===== src/rtl/hdmi_video_timing.sv =====
// rtl/hdmi_video_timing.sv - ADV7513 parallel video timing generator with frame-complete idle gating.
// Optional colour-bar source enabled by defining TEST_PATTERN_EN.
module hdmi_video_timing #(
    parameter int   H_ACTIVE = 640,
    parameter int   H_FP     = 16,
    parameter int   H_SYNC   = 96,
    parameter int   H_BP     = 48,
    parameter int   V_ACTIVE = 480,
    parameter int   V_FP     = 10,
    parameter int   V_SYNC   = 2,
    parameter int   V_BP     = 33,
    parameter logic HS_POL   = 1'b0,
    parameter logic VS_POL   = 1'b0
) (
    input  logic        clk,
    input  logic        reset,
    input  logic        enable,
    output logic        hsync,
    output logic        vsync,
    output logic        de,
    output logic [10:0] x,
    output logic [10:0] y,
    output logic        frame_start,
    output logic        active,
    output logic [23:0] rgb
);

    localparam int H_TOTAL = H_ACTIVE + H_FP + H_SYNC + H_BP;
    localparam int V_TOTAL = V_ACTIVE + V_FP + V_SYNC + V_BP;

    generate
        if (H_TOTAL > 2047 || V_TOTAL > 2047) begin : g_total_check
            $error("hdmi_video_timing: H_TOTAL/V_TOTAL must not exceed 2047");
        end
    endgenerate

    localparam logic [10:0] H_ACT_L  = 11'(H_ACTIVE);
    localparam logic [10:0] HS_START = 11'(H_ACTIVE + H_FP);
    localparam logic [10:0] HS_END   = 11'(H_ACTIVE + H_FP + H_SYNC);
    localparam logic [10:0] H_LAST   = 11'(H_TOTAL - 1);
    localparam logic [10:0] V_ACT_L  = 11'(V_ACTIVE);
    localparam logic [10:0] VS_START = 11'(V_ACTIVE + V_FP);
    localparam logic [10:0] VS_END   = 11'(V_ACTIVE + V_FP + V_SYNC);
    localparam logic [10:0] V_LAST   = 11'(V_TOTAL - 1);

    typedef enum logic [1:0] {
        ST_IDLE  = 2'd0,
        ST_RUN   = 2'd1,
        ST_DRAIN = 2'd2
    } state_t;

    state_t      state_q, state_d;
    logic [10:0] hctr_q, hctr_d;
    logic [10:0] vctr_q, vctr_d;
    logic        hsync_q, hsync_d;
    logic        vsync_q, vsync_d;
    logic        de_q, de_d;
    logic [10:0] x_q, x_d;
    logic [10:0] y_q, y_d;
    logic        frame_start_q, frame_start_d;
    logic        active_q, active_d;
    logic        last_h;
    logic        last_pix;
    logic        running;
    logic [10:0] hctr_adv;
    logic [10:0] vctr_adv;

    always_comb begin
        last_h   = (hctr_q == H_LAST);
        last_pix = last_h && (vctr_q == V_LAST);
        hctr_adv = last_h ? 11'd0 : hctr_q + 11'd1;
        vctr_adv = vctr_q;
        if (last_h) begin
            vctr_adv = (vctr_q == V_LAST) ? 11'd0 : vctr_q + 11'd1;
        end
    end

    always_comb begin
        state_d = state_q;
        hctr_d  = hctr_q;
        vctr_d  = vctr_q;
        case (state_q)
            ST_IDLE: begin
                hctr_d = 11'd0;
                vctr_d = 11'd0;
                if (enable) begin
                    state_d = ST_RUN;
                end
            end
            ST_RUN: begin
                hctr_d = hctr_adv;
                vctr_d = vctr_adv;
                if (!enable) begin
                    state_d = ST_DRAIN;
                end
            end
            ST_DRAIN: begin
                // Keep counting so the frame in flight finishes; re-enable resumes seamlessly.
                hctr_d = hctr_adv;
                vctr_d = vctr_adv;
                if (enable) begin
                    state_d = ST_RUN;
                end else if (last_pix) begin
                    state_d = ST_IDLE;
                    hctr_d  = 11'd0;
                    vctr_d  = 11'd0;
                end
            end
            default: begin
                state_d = ST_IDLE;
                hctr_d  = 11'd0;
                vctr_d  = 11'd0;
            end
        endcase
    end

    always_comb begin
        running       = (state_q != ST_IDLE);
        de_d          = running && (hctr_q < H_ACT_L) && (vctr_q < V_ACT_L);
        hsync_d       = (running && hctr_q >= HS_START && hctr_q < HS_END) ? HS_POL : ~HS_POL;
        vsync_d       = (running && vctr_q >= VS_START && vctr_q < VS_END) ? VS_POL : ~VS_POL;
        x_d           = de_d ? hctr_q : x_q;
        y_d           = de_d ? vctr_q : y_q;
        frame_start_d = running && (hctr_q == 11'd0) && (vctr_q == 11'd0);
        active_d      = (state_d != ST_IDLE);
    end

    always_ff @(posedge clk) begin
        if (reset) begin
            state_q       <= ST_IDLE;
            hctr_q        <= 11'd0;
            vctr_q        <= 11'd0;
            hsync_q       <= ~HS_POL;
            vsync_q       <= ~VS_POL;
            de_q          <= 1'b0;
            x_q           <= 11'd0;
            y_q           <= 11'd0;
            frame_start_q <= 1'b0;
            active_q      <= 1'b0;
        end else begin
            state_q       <= state_d;
            hctr_q        <= hctr_d;
            vctr_q        <= vctr_d;
            hsync_q       <= hsync_d;
            vsync_q       <= vsync_d;
            de_q          <= de_d;
            x_q           <= x_d;
            y_q           <= y_d;
            frame_start_q <= frame_start_d;
            active_q      <= active_d;
        end
    end

`ifdef TEST_PATTERN_EN
    generate
        if (H_ACTIVE < 8) begin : g_bar_check
            $error("hdmi_video_timing: H_ACTIVE must be at least 8 for colour bars");
        end
    endgenerate

    localparam logic [10:0] BAR_W = 11'(H_ACTIVE / 8);

    logic [10:0] bar_raw;
    logic [2:0]  bar_idx;
    logic [23:0] rgb_q, rgb_d;

    always_comb begin
        bar_raw = hctr_q / BAR_W;
        bar_idx = (bar_raw > 11'd7) ? 3'd7 : bar_raw[2:0];
        rgb_d   = 24'h000000;
        if (de_d) begin
            case (bar_idx)
                3'd0:    rgb_d = 24'hFFFFFF;
                3'd1:    rgb_d = 24'hFFFF00;
                3'd2:    rgb_d = 24'h00FFFF;
                3'd3:    rgb_d = 24'h00FF00;
                3'd4:    rgb_d = 24'hFF00FF;
                3'd5:    rgb_d = 24'hFF0000;
                3'd6:    rgb_d = 24'h0000FF;
                default: rgb_d = 24'h000000;
            endcase
        end
    end

    always_ff @(posedge clk) begin
        if (reset) begin
            rgb_q <= 24'h000000;
        end else begin
            rgb_q <= rgb_d;
        end
    end

    assign rgb = rgb_q;
`else
    assign rgb = 24'h000000;
`endif

    assign hsync       = hsync_q;
    assign vsync       = vsync_q;
    assign de          = de_q;
    assign x           = x_q;
    assign y           = y_q;
    assign frame_start = frame_start_q;
    assign active      = active_q;

endmodule


===== config.mk =====
export PLATFORM = asap7
export DESIGN_NAME = hdmi_video_timing
export DESIGN_NICKNAME = d
export VERILOG_FILES = /design/src/rtl/hdmi_video_timing.sv
export SDC_FILE = /design/constraint.sdc
export NUM_CORES = 1
export LEC_CHECK = 0
export BUFFER_PORTS_ARGS = -buffer_cell BUFx2_ASAP7_75t_R
export CELL_PAD_IN_SITES_DETAIL_PLACEMENT = 0
export CELL_PAD_IN_SITES_GLOBAL_PLACEMENT = 1
export CORE_MARGIN = 0.75
export CORE_UTILIZATION = 40
export CORNER = TC
export CTS_BUF_LIST = BUFx4_ASAP7_75t_R BUFx8_ASAP7_75t_R
export DETAILED_ROUTE_END_ITERATION = 10
export GPL_TIMING_DRIVEN = 0
export PLACE_DENSITY_LB_ADDON = 0.3
export SLEW_MARGIN = 5
export SYNTH_ARGS = -nofsm -noshare
export SYNTH_HDL_FRONTEND = slang
export SYNTH_SLANG_ARGS = --single-unit

===== constraint.sdc =====
# times in ps, capacitances in fF
create_clock -name clk -period 395 [get_ports clk]
set_input_delay 0 -clock clk [delete_from_list [all_inputs] [get_ports clk]]
set_output_delay 0 -clock clk [all_outputs]
set_load 2 [all_outputs]

==> results of run 1 <==
==> what timing repair did <==
item | 4_1_cts | 5_1_grt
hold endpoints to repair | 26 | 0
hold buffers | 3 | 0
setup endpoints to repair | 0 | 0
setup buffers | 0 | 0
==> routing by layer <==
layer / part of all wire, % / global-route usage, %
M2: 42 / 14.1
M3: 46 / 12.2
M4: 7.5 / 2.38
M5: 3.7 / 2.24
M6: 0 / 0
M7: 0 / 0
==> sequential cells by signal (all words and copies together), names as in the netlist <==
register     cells
active           1
de               1
frame_start      1
hctr_q          11
hsync            1
state_q          2
vctr_q          11
vsync            1
x               11
y               11
==> worst min-delay path by stage <==
stage,slack [ps],endpoint,cells past startpoint
floorplan,23,state_q[0],1
global placement,42,state_q[0],2
detailed placement,42,state_q[0],2
CTS,5,y[10],4
global route,5,y[10],4
finish,3,x[1],4
==> area by class of cell <==
type	instances	area, µm²	share of cell area [%]
Sequential cell	51	14.9	35.1
Clock buffer	6	0.685	1.62
Tap cell	68	1.98	4.68
Buffer	44	3.37	7.95
Timing Repair Buffer	32	2.33	5.51
Inverter	35	1.53	3.61
Clock inverter	2	0.190	0.447
Multi-Input combinational cell	146	16.4	38.6
Tie cell	24	1.05	2.48
==> worst max-delay path, cell delays in order, from the launching register on <==
cell and delay (ps):
DFFHQNx1 78, OR5x1 51, BUFx3 27, OR4x1 38
BUFx6f 24, OA31x2 37, OA211x2 45
==> power by group through the flow <==
stage	registers, mW	logic [mW]	clock network, mW
after global routing	0.162	0.0409	0.0909
after CTS	0.162	0.0387	0.0870
after detailed placement	0.168	0.0381	0
after global placement	0.168	0.0380	0
after floorplan	0.168	0.0304	0
final	0.162	0.0385	0.0858
==> Yosys cell counts, types with 4 or more instances <==
cell type,instances
BUFx2,41
AND2x2,8
OR4x1,6
AOI211x1,19
AND4x1,22
OR5x1,7
OA211x2,4
OAI21x1,10
OR3x1,14
XOR2x2,7
AND3x1,24
DFFHQNx1,51
NAND2x1,9
OR2x2,7
INVx1,35
==> cell families after synthesis <==
logic type                after synthesis  synth area share [%]
and+or+nand+nor                       103                  27.2
buffers and inverters                  79                  13.5
DFF                                    51                  41.1
AOI/OAI and AO/OA                      36                  15.0
xor gates and xnor gates                7                  3.10
other                                   1                 0.121
==> per-stage QoR <==
| step | std cells | hold WS, ps | setup slack [ps] | cell area, µm² | util, % |
|---|---|---|---|---|---|
| 2_1_floorplan | 300 | 22.8 | 114 | 37.2 | - |
| 3_3_place_gp | 397 | 41.6 | 98.6 | 41.3 | 47.6 |
| 3_5_place_dp | 397 | 41.9 | 98.2 | 41.3 | 47.6 |
| 4_1_cts | 408 | 4.57 | 91.5 | 42.4 | 48.8 |
| 5_1_grt | 408 | 4.67 | 83.4 | 42.4 | 48.8 |
| 6_report | 408 | 3.23 | 91.1 | 42.4 | 48.8 |
==> results.yml, run 1 <==
die:
  fp.coreArea_um2: 86.8
  die_area_um2: 121
  start_util_pct: 41.7
  ioPinCount: 54
  die_w_um: 11.0
  rows: 34
  die_height_um: 11.0
route:
  wire_per_inst_um: 1.53
  wl_um: 625
  routedLengthm2_um: 265
  dr.pass1.iters: 4
  ant_nets: 0
  route.m3.wl_um: 288
  vias_per_cell: 5.94
  wl_m4_um: 47
  drc: 0
  vias: 2425
  drtIter0Drc: 78
global_routing:
  overflow: 0
  grt_usage_pct: 6.33
  grt_pass1_vias: 2306
  grt_pass1_wl_mm: 1.03
  grt_max_degree: 17
logic_synthesis:
  syn_inst: 277
  yosys_warnings: 1
  ys_seq_area_share_pct: 41.1
  postSynthAreaPerCell_um2: 0.131
  synthArstFlopShare_pct: 0
  ys_seq_elements: 51
  netlist.area_leader.share_pct: 41.1
  synth_area_um2: 36.2
  synth_cell_types: 24
  yosys.area.top_type: "DFFHQNx1"
  synthTopCellsByArea: "DFFHQNx1 (41%), AOI211x1 (9.2%), BUFx2 (8.3%)"
  synthFlopType: "DFFHQNx1"
power:
  comb_power_share_pct: 13.5
  power_density_mw_per_mm2: 6750
  power.internal_uw: 211
  total_power_uw: 286
  irDropWorstVdd_uv: 2090
  leakage_nw: 37.2
  swShare_pct: 26.4
  p_clk_share_pct: 30.0
  pwr-share-seq_pct: 56.5
  power_switching_uw: 75.5
setup_path:
  worst-endpoint-required_ps: 451
  r2r_setup_slack_ps: 91
  r2r_start: "hctr_q[1]"
  end_kind: "flip-flop"
  path_class: "flip-flop to flip-flop"
  start_kind: "flip-flop"
  r2r_end: "vctr_q[9]"
  cp_max_fo: 10
  crit_path_end: "vctr_q[9]"
  worstRegToRegCells: 6
  crit_arrival_ps: 360
  setup.worst_path.start: "hctr_q[1]"
sta:
  slew_violations: 0
  rsz0062_at_grt: "no"
  period_minus_slack_ps: 304
  finalCritPeriodShare_pct: 76.9
  worst_pin_slew_ps: 65.4
  setup_viol: 0
  fmax_mhz: 3290
  hold_viol: 0
  setup_tns_ps: 0
  slew_headroom_pct: 79.6
  fin_skew_ps: 3.87
clock_network:
  tritoncts: "built"
  cts_sinks: 51
  cts_max_level: 2
  root_buffer: "BUFx4"
  clock_latency_ps: 59
  clk_pin_slew_ps: 32
  cts.repair.resized: 0
  cts_buffers: 5
  clk_path_buf_depth: 2
place:
  gp_congestion: 0.553
  post-dp-hpwl_um: 462
  portBuffers: 29
finish:
  antennaDiodeCount: 0
  drive_gt1_share_pct: 32.6
  finalNetCount: 342
  layout_common_cells: "BUFx2 (73), DFFHQNx1 (51), INVx1 (35)"
  final_common_cell: "BUFx2"
  fillers: 485
  syn_to_final_growth_pct: 17.1
outcome:
  status: "complete, no violations"
job:
  maxCapViolations: 0
worst_hold_path:
  hold_class: "primary input to flip-flop"
  min_from: "reset"
No activity file was read; power rests on OpenSTA's default activity.
==> run 2, diff against run 1 <==
--- a/config.mk
+++ b/config.mk
@@ -5,6 +5,7 @@
 export SDC_FILE = /design/constraint.sdc
 export NUM_CORES = 1
 export LEC_CHECK = 0
+export ABC_AREA = 1
 export BUFFER_PORTS_ARGS = -buffer_cell BUFx2_ASAP7_75t_R
 export CELL_PAD_IN_SITES_DETAIL_PLACEMENT = 0
 export CELL_PAD_IN_SITES_GLOBAL_PLACEMENT = 1
==> constraint.sdc (replaced) <==
# times in ps, capacitances in fF
create_clock -name clk -period 289 [get_ports clk]
set_input_delay 0 -clock clk [delete_from_list [all_inputs] [get_ports clk]]
set_output_delay 0 -clock clk [all_outputs]
set_load 2 [all_outputs]
==> results.yml, run 2 <==
outcome:
  status: "complete, no violations"
setup_path:
  critPathSlowestCell: "DFFHQNx1"
  path_class: "flip-flop to flip-flop"
  crit_arrival_ps: 322
  r2r_end: "y[10]"
  end_kind: "flip-flop"
  cp.depth: 7
  cp_max_fo: 10
  worstRegToRegCells: 7
  crit_chain: "INVx2 -> OR4x1 -> NAND2x1 -> INVx2 -> BUFx6f -> NAND2x2 -> AND3x2"
  worst-endpoint-required_ps: 337
  crit_top_cell: "INVx2"
  setup.worst_path.start: "hctr_q[10]"
  cpPeakStageDelay_ps: 75
  r2r_setup_slack_ps: 15
  crit_family: "simple AND/OR/NAND/NOR gates"
  critical_path_buf_inv_count: 3
  start_kind: "flip-flop"
  r2r_start: "hctr_q[10]"
power:
  power_density_mw_per_mm2: 7230
  leakage_nw: 45.3
  total_power_uw: 355
  irDropWorstVdd_uv: 2530
clock_network:
  clk_pin_slew_ps: 30
  cts_sinks: 51
  clock_latency_ps: 60
  cts_max_level: 2
  cts_buffers: 5
  cts_setup_buffers: 0
  clk_path_buf_depth: 2
  root_buffer: "BUFx4"
  tritoncts: "built"
route:
  routedLengthm2_um: 288
  vias_per_cell: 5.33
  wl_um: 653
  dr.pass1.iters: 2
  wl_m4_um: 50
  drc: 0
  vias: 2559
  drtIter0Drc: 76
  route.m3.wl_um: 292
  highest-signal-layer: "M5"
  wire_per_inst_um: 1.36
  ant_nets: 0
worst_hold_path:
  whs_path_depth: 4
  hold_class: "primary input to flip-flop"
  min_from: "reset"
  hold_path_end: "x[10]"
logic_synthesis:
  synth-xor-area-share_pct: 1.13
  synthArstFlopShare_pct: 0
  synth_cell_types: 27
  synthSimpleGateAreaFrac_pct: 32.2
  yosys-top-cells-count: "INVx1 (60), DFFHQNx1 (51), AOI21x1 (27), BUFx2 (27), OAI21x1 (27)"
  synth.most_common_cell: "INVx1"
  postSynthAreaPerCell_um2: 0.126
  synth_comb_area_leader: "simple AND/OR/NAND/NOR gates"
  synth_area_um2: 42.7
  synth-adder-area-share_pct: 0
  synth_compound_area_share_pct: 16.2
  yosys.area.top_type: "DFFHQNx1"
  ys_seq_area_share_pct: 34.8
  ys_seq_elements: 51
  yosys_warnings: 1
  netlist.area_leader.share_pct: 34.8
  syn_inst: 340
  synthFlopType: "DFFHQNx1"
  synthTopCellsByArea: "DFFHQNx1 (35%), NAND3x1 (9.4%), AOI21x1 (7.4%)"
sta:
  slew_headroom_pct: 78.1
  finalCritPeriodShare_pct: 94.7
  period_minus_slack_ps: 274
  rsz0062_at_grt: "no"
  hold_viol: 0
  fin_skew_ps: 4.83
  fmax_mhz: 3650
  worst_pin_slew_ps: 70.0
  slew_violations: 0
  setup_tns_ps: 0
  setup_viol: 0
finish:
  fin_util_pct: 46.4
  drive_gt1_share_pct: 30.7
  layout_common_cells: "INVx1 (60), BUFx2 (60), DFFHQNx1 (51)"
  finalNetCount: 406
  antennaDiodeCount: 0
  fillers: 560
  multi_input_area_um2: 21.2
  syn_to_final_growth_pct: 14.9
  register_area_um2: 14.9
die:
  die_w_um: 11.8
  die_area_um2: 140
  fp.coreArea_um2: 106
  die_height_um: 11.8
  ioPinCount: 54
  start_util_pct: 40.4
  rows: 38
place:
  post-dp-hpwl_um: 534
  gp_congestion: 0.536
  portBuffers: 28
global_routing:
  overflow: 0
  grt_usage_pct: 6.23
  grt_max_degree: 17
  grt_pass1_wl_mm: 1.14
  grt_pass1_vias: 2582
job:
  maxCapViolations: 0
[run 2: cell types whose count changed in the layout (fill, tap and decap cells not counted), sizes merged, moves of 17 or more]
cell,delta
AND4,-22
AOI21,+27
AOI211,-19
INV,+34
NAND3,+23
NOR2,+29
OAI21,+17
[run 2: power by group]
group / switching, mW / total, mW / internal [mW]
Clock: 0.0712 / 0.107 / 0.0362
Combinational: 0.0241 / 0.0379 / 0.0138
Sequential: 0.00118 / 0.210 / 0.209
Total: 0.0964 / 0.355 / 0.259
[run 2: metal layers]
metal,up-vias,global-route usage (%)
M5,0,1.96
M4,34,2.50
M1,1134,-
M7,-,0
M6,0,0
M3,97,11.6
M2,1294,14.6
[run 2: worst register-to-register path: cells and delay by family (launching register included)]
kind	cells	stage delay [ps]
buffers and inverters	3	63
DFF	1	75
and+or+nand+nor	4	124
[run 2: per-stage QoR]
step / cells / worst slack [ps] / hold WS, ps / cell area [µm²]
global route: 480 / 3.23 / 2.06 / 49.1
global placement: 467 / 17.2 / 26.2 / 48.0
finish: 480 / 15.3 / 1.07 / 49.1
detailed placement: 467 / 17.4 / 26.4 / 48.0
floorplan: 363 / 34.7 / 5.57 / 43.8
CTS: 480 / 15.5 / 0.288 / 49.1
[run 2: area by class of cell]
type                            instances  area share, %
Multi-Input combinational cell        183           43.2
Sequential cell                        51           30.3
Inverter                               68           6.29
Buffer                                 37           7.21
Clock buffer                            5           1.04
Tie cell                               24           2.14
Timing Repair Buffer                   33           4.90
Clock inverter                          3          0.475
Tap cell                               76           4.51
[run 2: logic make-up after synthesis]
| family | Yosys count |
|---|---|
| buffers and inverters | 105 |
| other | 1 |
| AO/OA/AOI/OAI | 61 |
| AND/OR/NAND/NOR | 119 |
| XOR/XNOR | 3 |
| flip-flops | 51 |
[run 2: worst max-delay path by stage]
stage	end	slack (ps)
after floorplan	vctr_q[6]	35
after global placement	y[9]	17
after detailed placement	y[10]	17
after CTS	vctr_q[6]	16
after global routing	vctr_q[6]	3
final	y[10]	15
[run 2: timing repair]
action / 4_1_cts / 5_1_grt
hold buffers: 5 / 0
endpoints found under the hold margin: 27 / 0
resized for setup: 0 / 0
setup endpoints to repair: 0 / 0
==> run 3, diff against run 2 <==
--- a/config.mk
+++ b/config.mk
@@ -10,7 +10,7 @@
 export CELL_PAD_IN_SITES_DETAIL_PLACEMENT = 0
 export CELL_PAD_IN_SITES_GLOBAL_PLACEMENT = 1
 export CORE_MARGIN = 0.75
-export CORE_UTILIZATION = 40
+export CORE_UTILIZATION = 46
 export CORNER = TC
 export CTS_BUF_LIST = BUFx4_ASAP7_75t_R BUFx8_ASAP7_75t_R
 export DETAILED_ROUTE_END_ITERATION = 10
==> results.yml, run 3 (same netlist as run 2, synthesis figures left out) <==
outcome:
  status: "complete, no violations"
setup_path:
  critPathSlowestCell: "DFFHQNx1"
  crit_chain: "INVx2 -> OR4x1 -> NAND2x1 -> INVx2 -> BUFx6f -> NAND2x2 -> AND3x2"
  worst-endpoint-required_ps: 336
  crit_arrival_ps: 321
  cp_max_fo: 10
  start_kind: "flip-flop"
  cp.depth: 7
  crit_family: "simple AND/OR/NAND/NOR gates"
  crit_top_cell: "INVx2"
  path_class: "flip-flop to flip-flop"
  cpPeakStageDelay_ps: 75
  worstRegToRegCells: 7
  critical_path_buf_inv_count: 3
  end_kind: "flip-flop"
sta:
  finalCritPeriodShare_pct: 94.6
  period_minus_slack_ps: 273
  hold_viol: 0
  worst_hold_slack_ps: 0.820
  fin_skew_ps: 4.16
  fmax_mhz: 3660
  setup_tns_ps: 0
  slew_headroom_pct: 77.9
  rsz0062_at_grt: "no"
  worst_pin_slew_ps: 70.7
  setup_viol: 0
  timing.final.ws_setup_ps: 15.7
  slew_violations: 0
die:
  die_area_um2: 124
  die_w_um: 11.1
  rows: 35
  fp.coreArea_um2: 90.8
  die_height_um: 11.1
  ioPinCount: 54
  start_util_pct: 47.1
place:
  dp_slack_ps: 16.8
  portBuffers: 28
  gp_congestion: 0.534
  dpl.cell_count: 461
  post-dp-hpwl_um: 508
route:
  dr.pass1.iters: 3
  wire_per_inst_um: 1.33
  drtIter0Drc: 60
  wl_um: 632
  vias: 2593
  vias_per_cell: 5.47
  ant_nets: 0
  drc: 0
clock_network:
  cts.repair.resized: 0
  clk_path_buf_depth: 2
  cts_sinks: 51
  clk_pin_slew_ps: 29
  clock_latency_ps: 59
  cts_max_level: 2
  tritoncts: "built"
  root_buffer: "BUFx4"
  cts_buffers: 5
power:
  irDropWorstVdd_uv: 2120
  power_density_mw_per_mm2: 7260
  leakage_nw: 45.3
global_routing:
  grt_pass1_wl_mm: 1.10
  grt_usage_pct: 6.75
  overflow: 0
  grt_pass1_vias: 2471
  grt_max_degree: 16
finish:
  fin_util_pct: 53.9
  fillers: 522
  multi_input_area_um2: 21.2
  drive_gt1_share_pct: 30.7
  antennaDiodeCount: 0
  register_area_um2: 14.9
  syn_to_final_growth_pct: 14.5
  layout_common_cells: "INVx1 (60), BUFx2 (60), DFFHQNx1 (51)"
  finalNetCount: 406
  fin_cells: 474
job:
  maxCapViolations: 0
worst_hold_path:
  whs_path_depth: 4
  hold_class: "primary input to flip-flop"
run 3: changes by cell type in the layout (fill, tap and decap cells not counted):
cell / delta
BUFx4: +1
INVx5: -1
INVx2: -1
INVx3: +1
run 3: final cells by class:
class	instances	area share, %
buffer	37	7.24
clock buffer	6	1.25
clock inverter	2	0.298
inverter	68	6.31
multi-input combinational	183	43.3
sequential	51	30.4
tap	70	4.17
tie	24	2.14
timing repair buffer	33	4.91
run 3: worst paths after layout:
kind                            startpoint         to  slack [ps]
worst min-delay path                 reset      y[10]         0.8
worst max-delay path            hctr_q[10]      x[10]          16
worst max register to register  hctr_q[10]      x[10]          16
worst min register to register   vctr_q[4]  vctr_q[4]          61
run 3: worst reg2reg max path, stage delays in order, from the launching register on:
cell and delay, ps:
DFFHQNx1 75, INVx2 23, OR4x1 46, NAND2x1 24, INVx2 14, BUFx6f 26, NAND2x2 21, AND3x2 32
run 3: layer usage:
layer / up-vias / share of wire [%] / track usage, % / routed length, µm
M2: 1339 / 45 / 16.3 / 282
M4: 21 / 7.9 / 2.26 / 50
M3: 99 / 44 / 12.2 / 280
M6: 0 / 0 / 0 / 0
M5: 0 / 3.0 / 2.31 / 19
M7: - / 0 / 0 / 0
M1: 1134 / - / - / -
run 3: stage by stage:
stage / instance area, µm² / power, mW
detailed placement: 47.8 / 0.256
CTS: 49.0 / 0.358
floorplan: 43.8 / 0.252
global route: 49.0 / 0.366
global placement: 47.8 / 0.256
finish: 49.0 / 0.356
run 3: what timing repair did:
item	in CTS	in global routing
hold buffers	5	0
setup buffers	0	0
hold endpoints to repair	27	0
setup endpoints to repair	0	0
run 3: where the power goes:
part | total (mW) | switching, mW | internal, mW
sequential | 0.210 | 0.00119 | 0.209
clock | 0.108 | 0.0671 | 0.0406
combinational | 0.0378 | 0.0240 | 0.0138
total | 0.356 | 0.0923 | 0.263
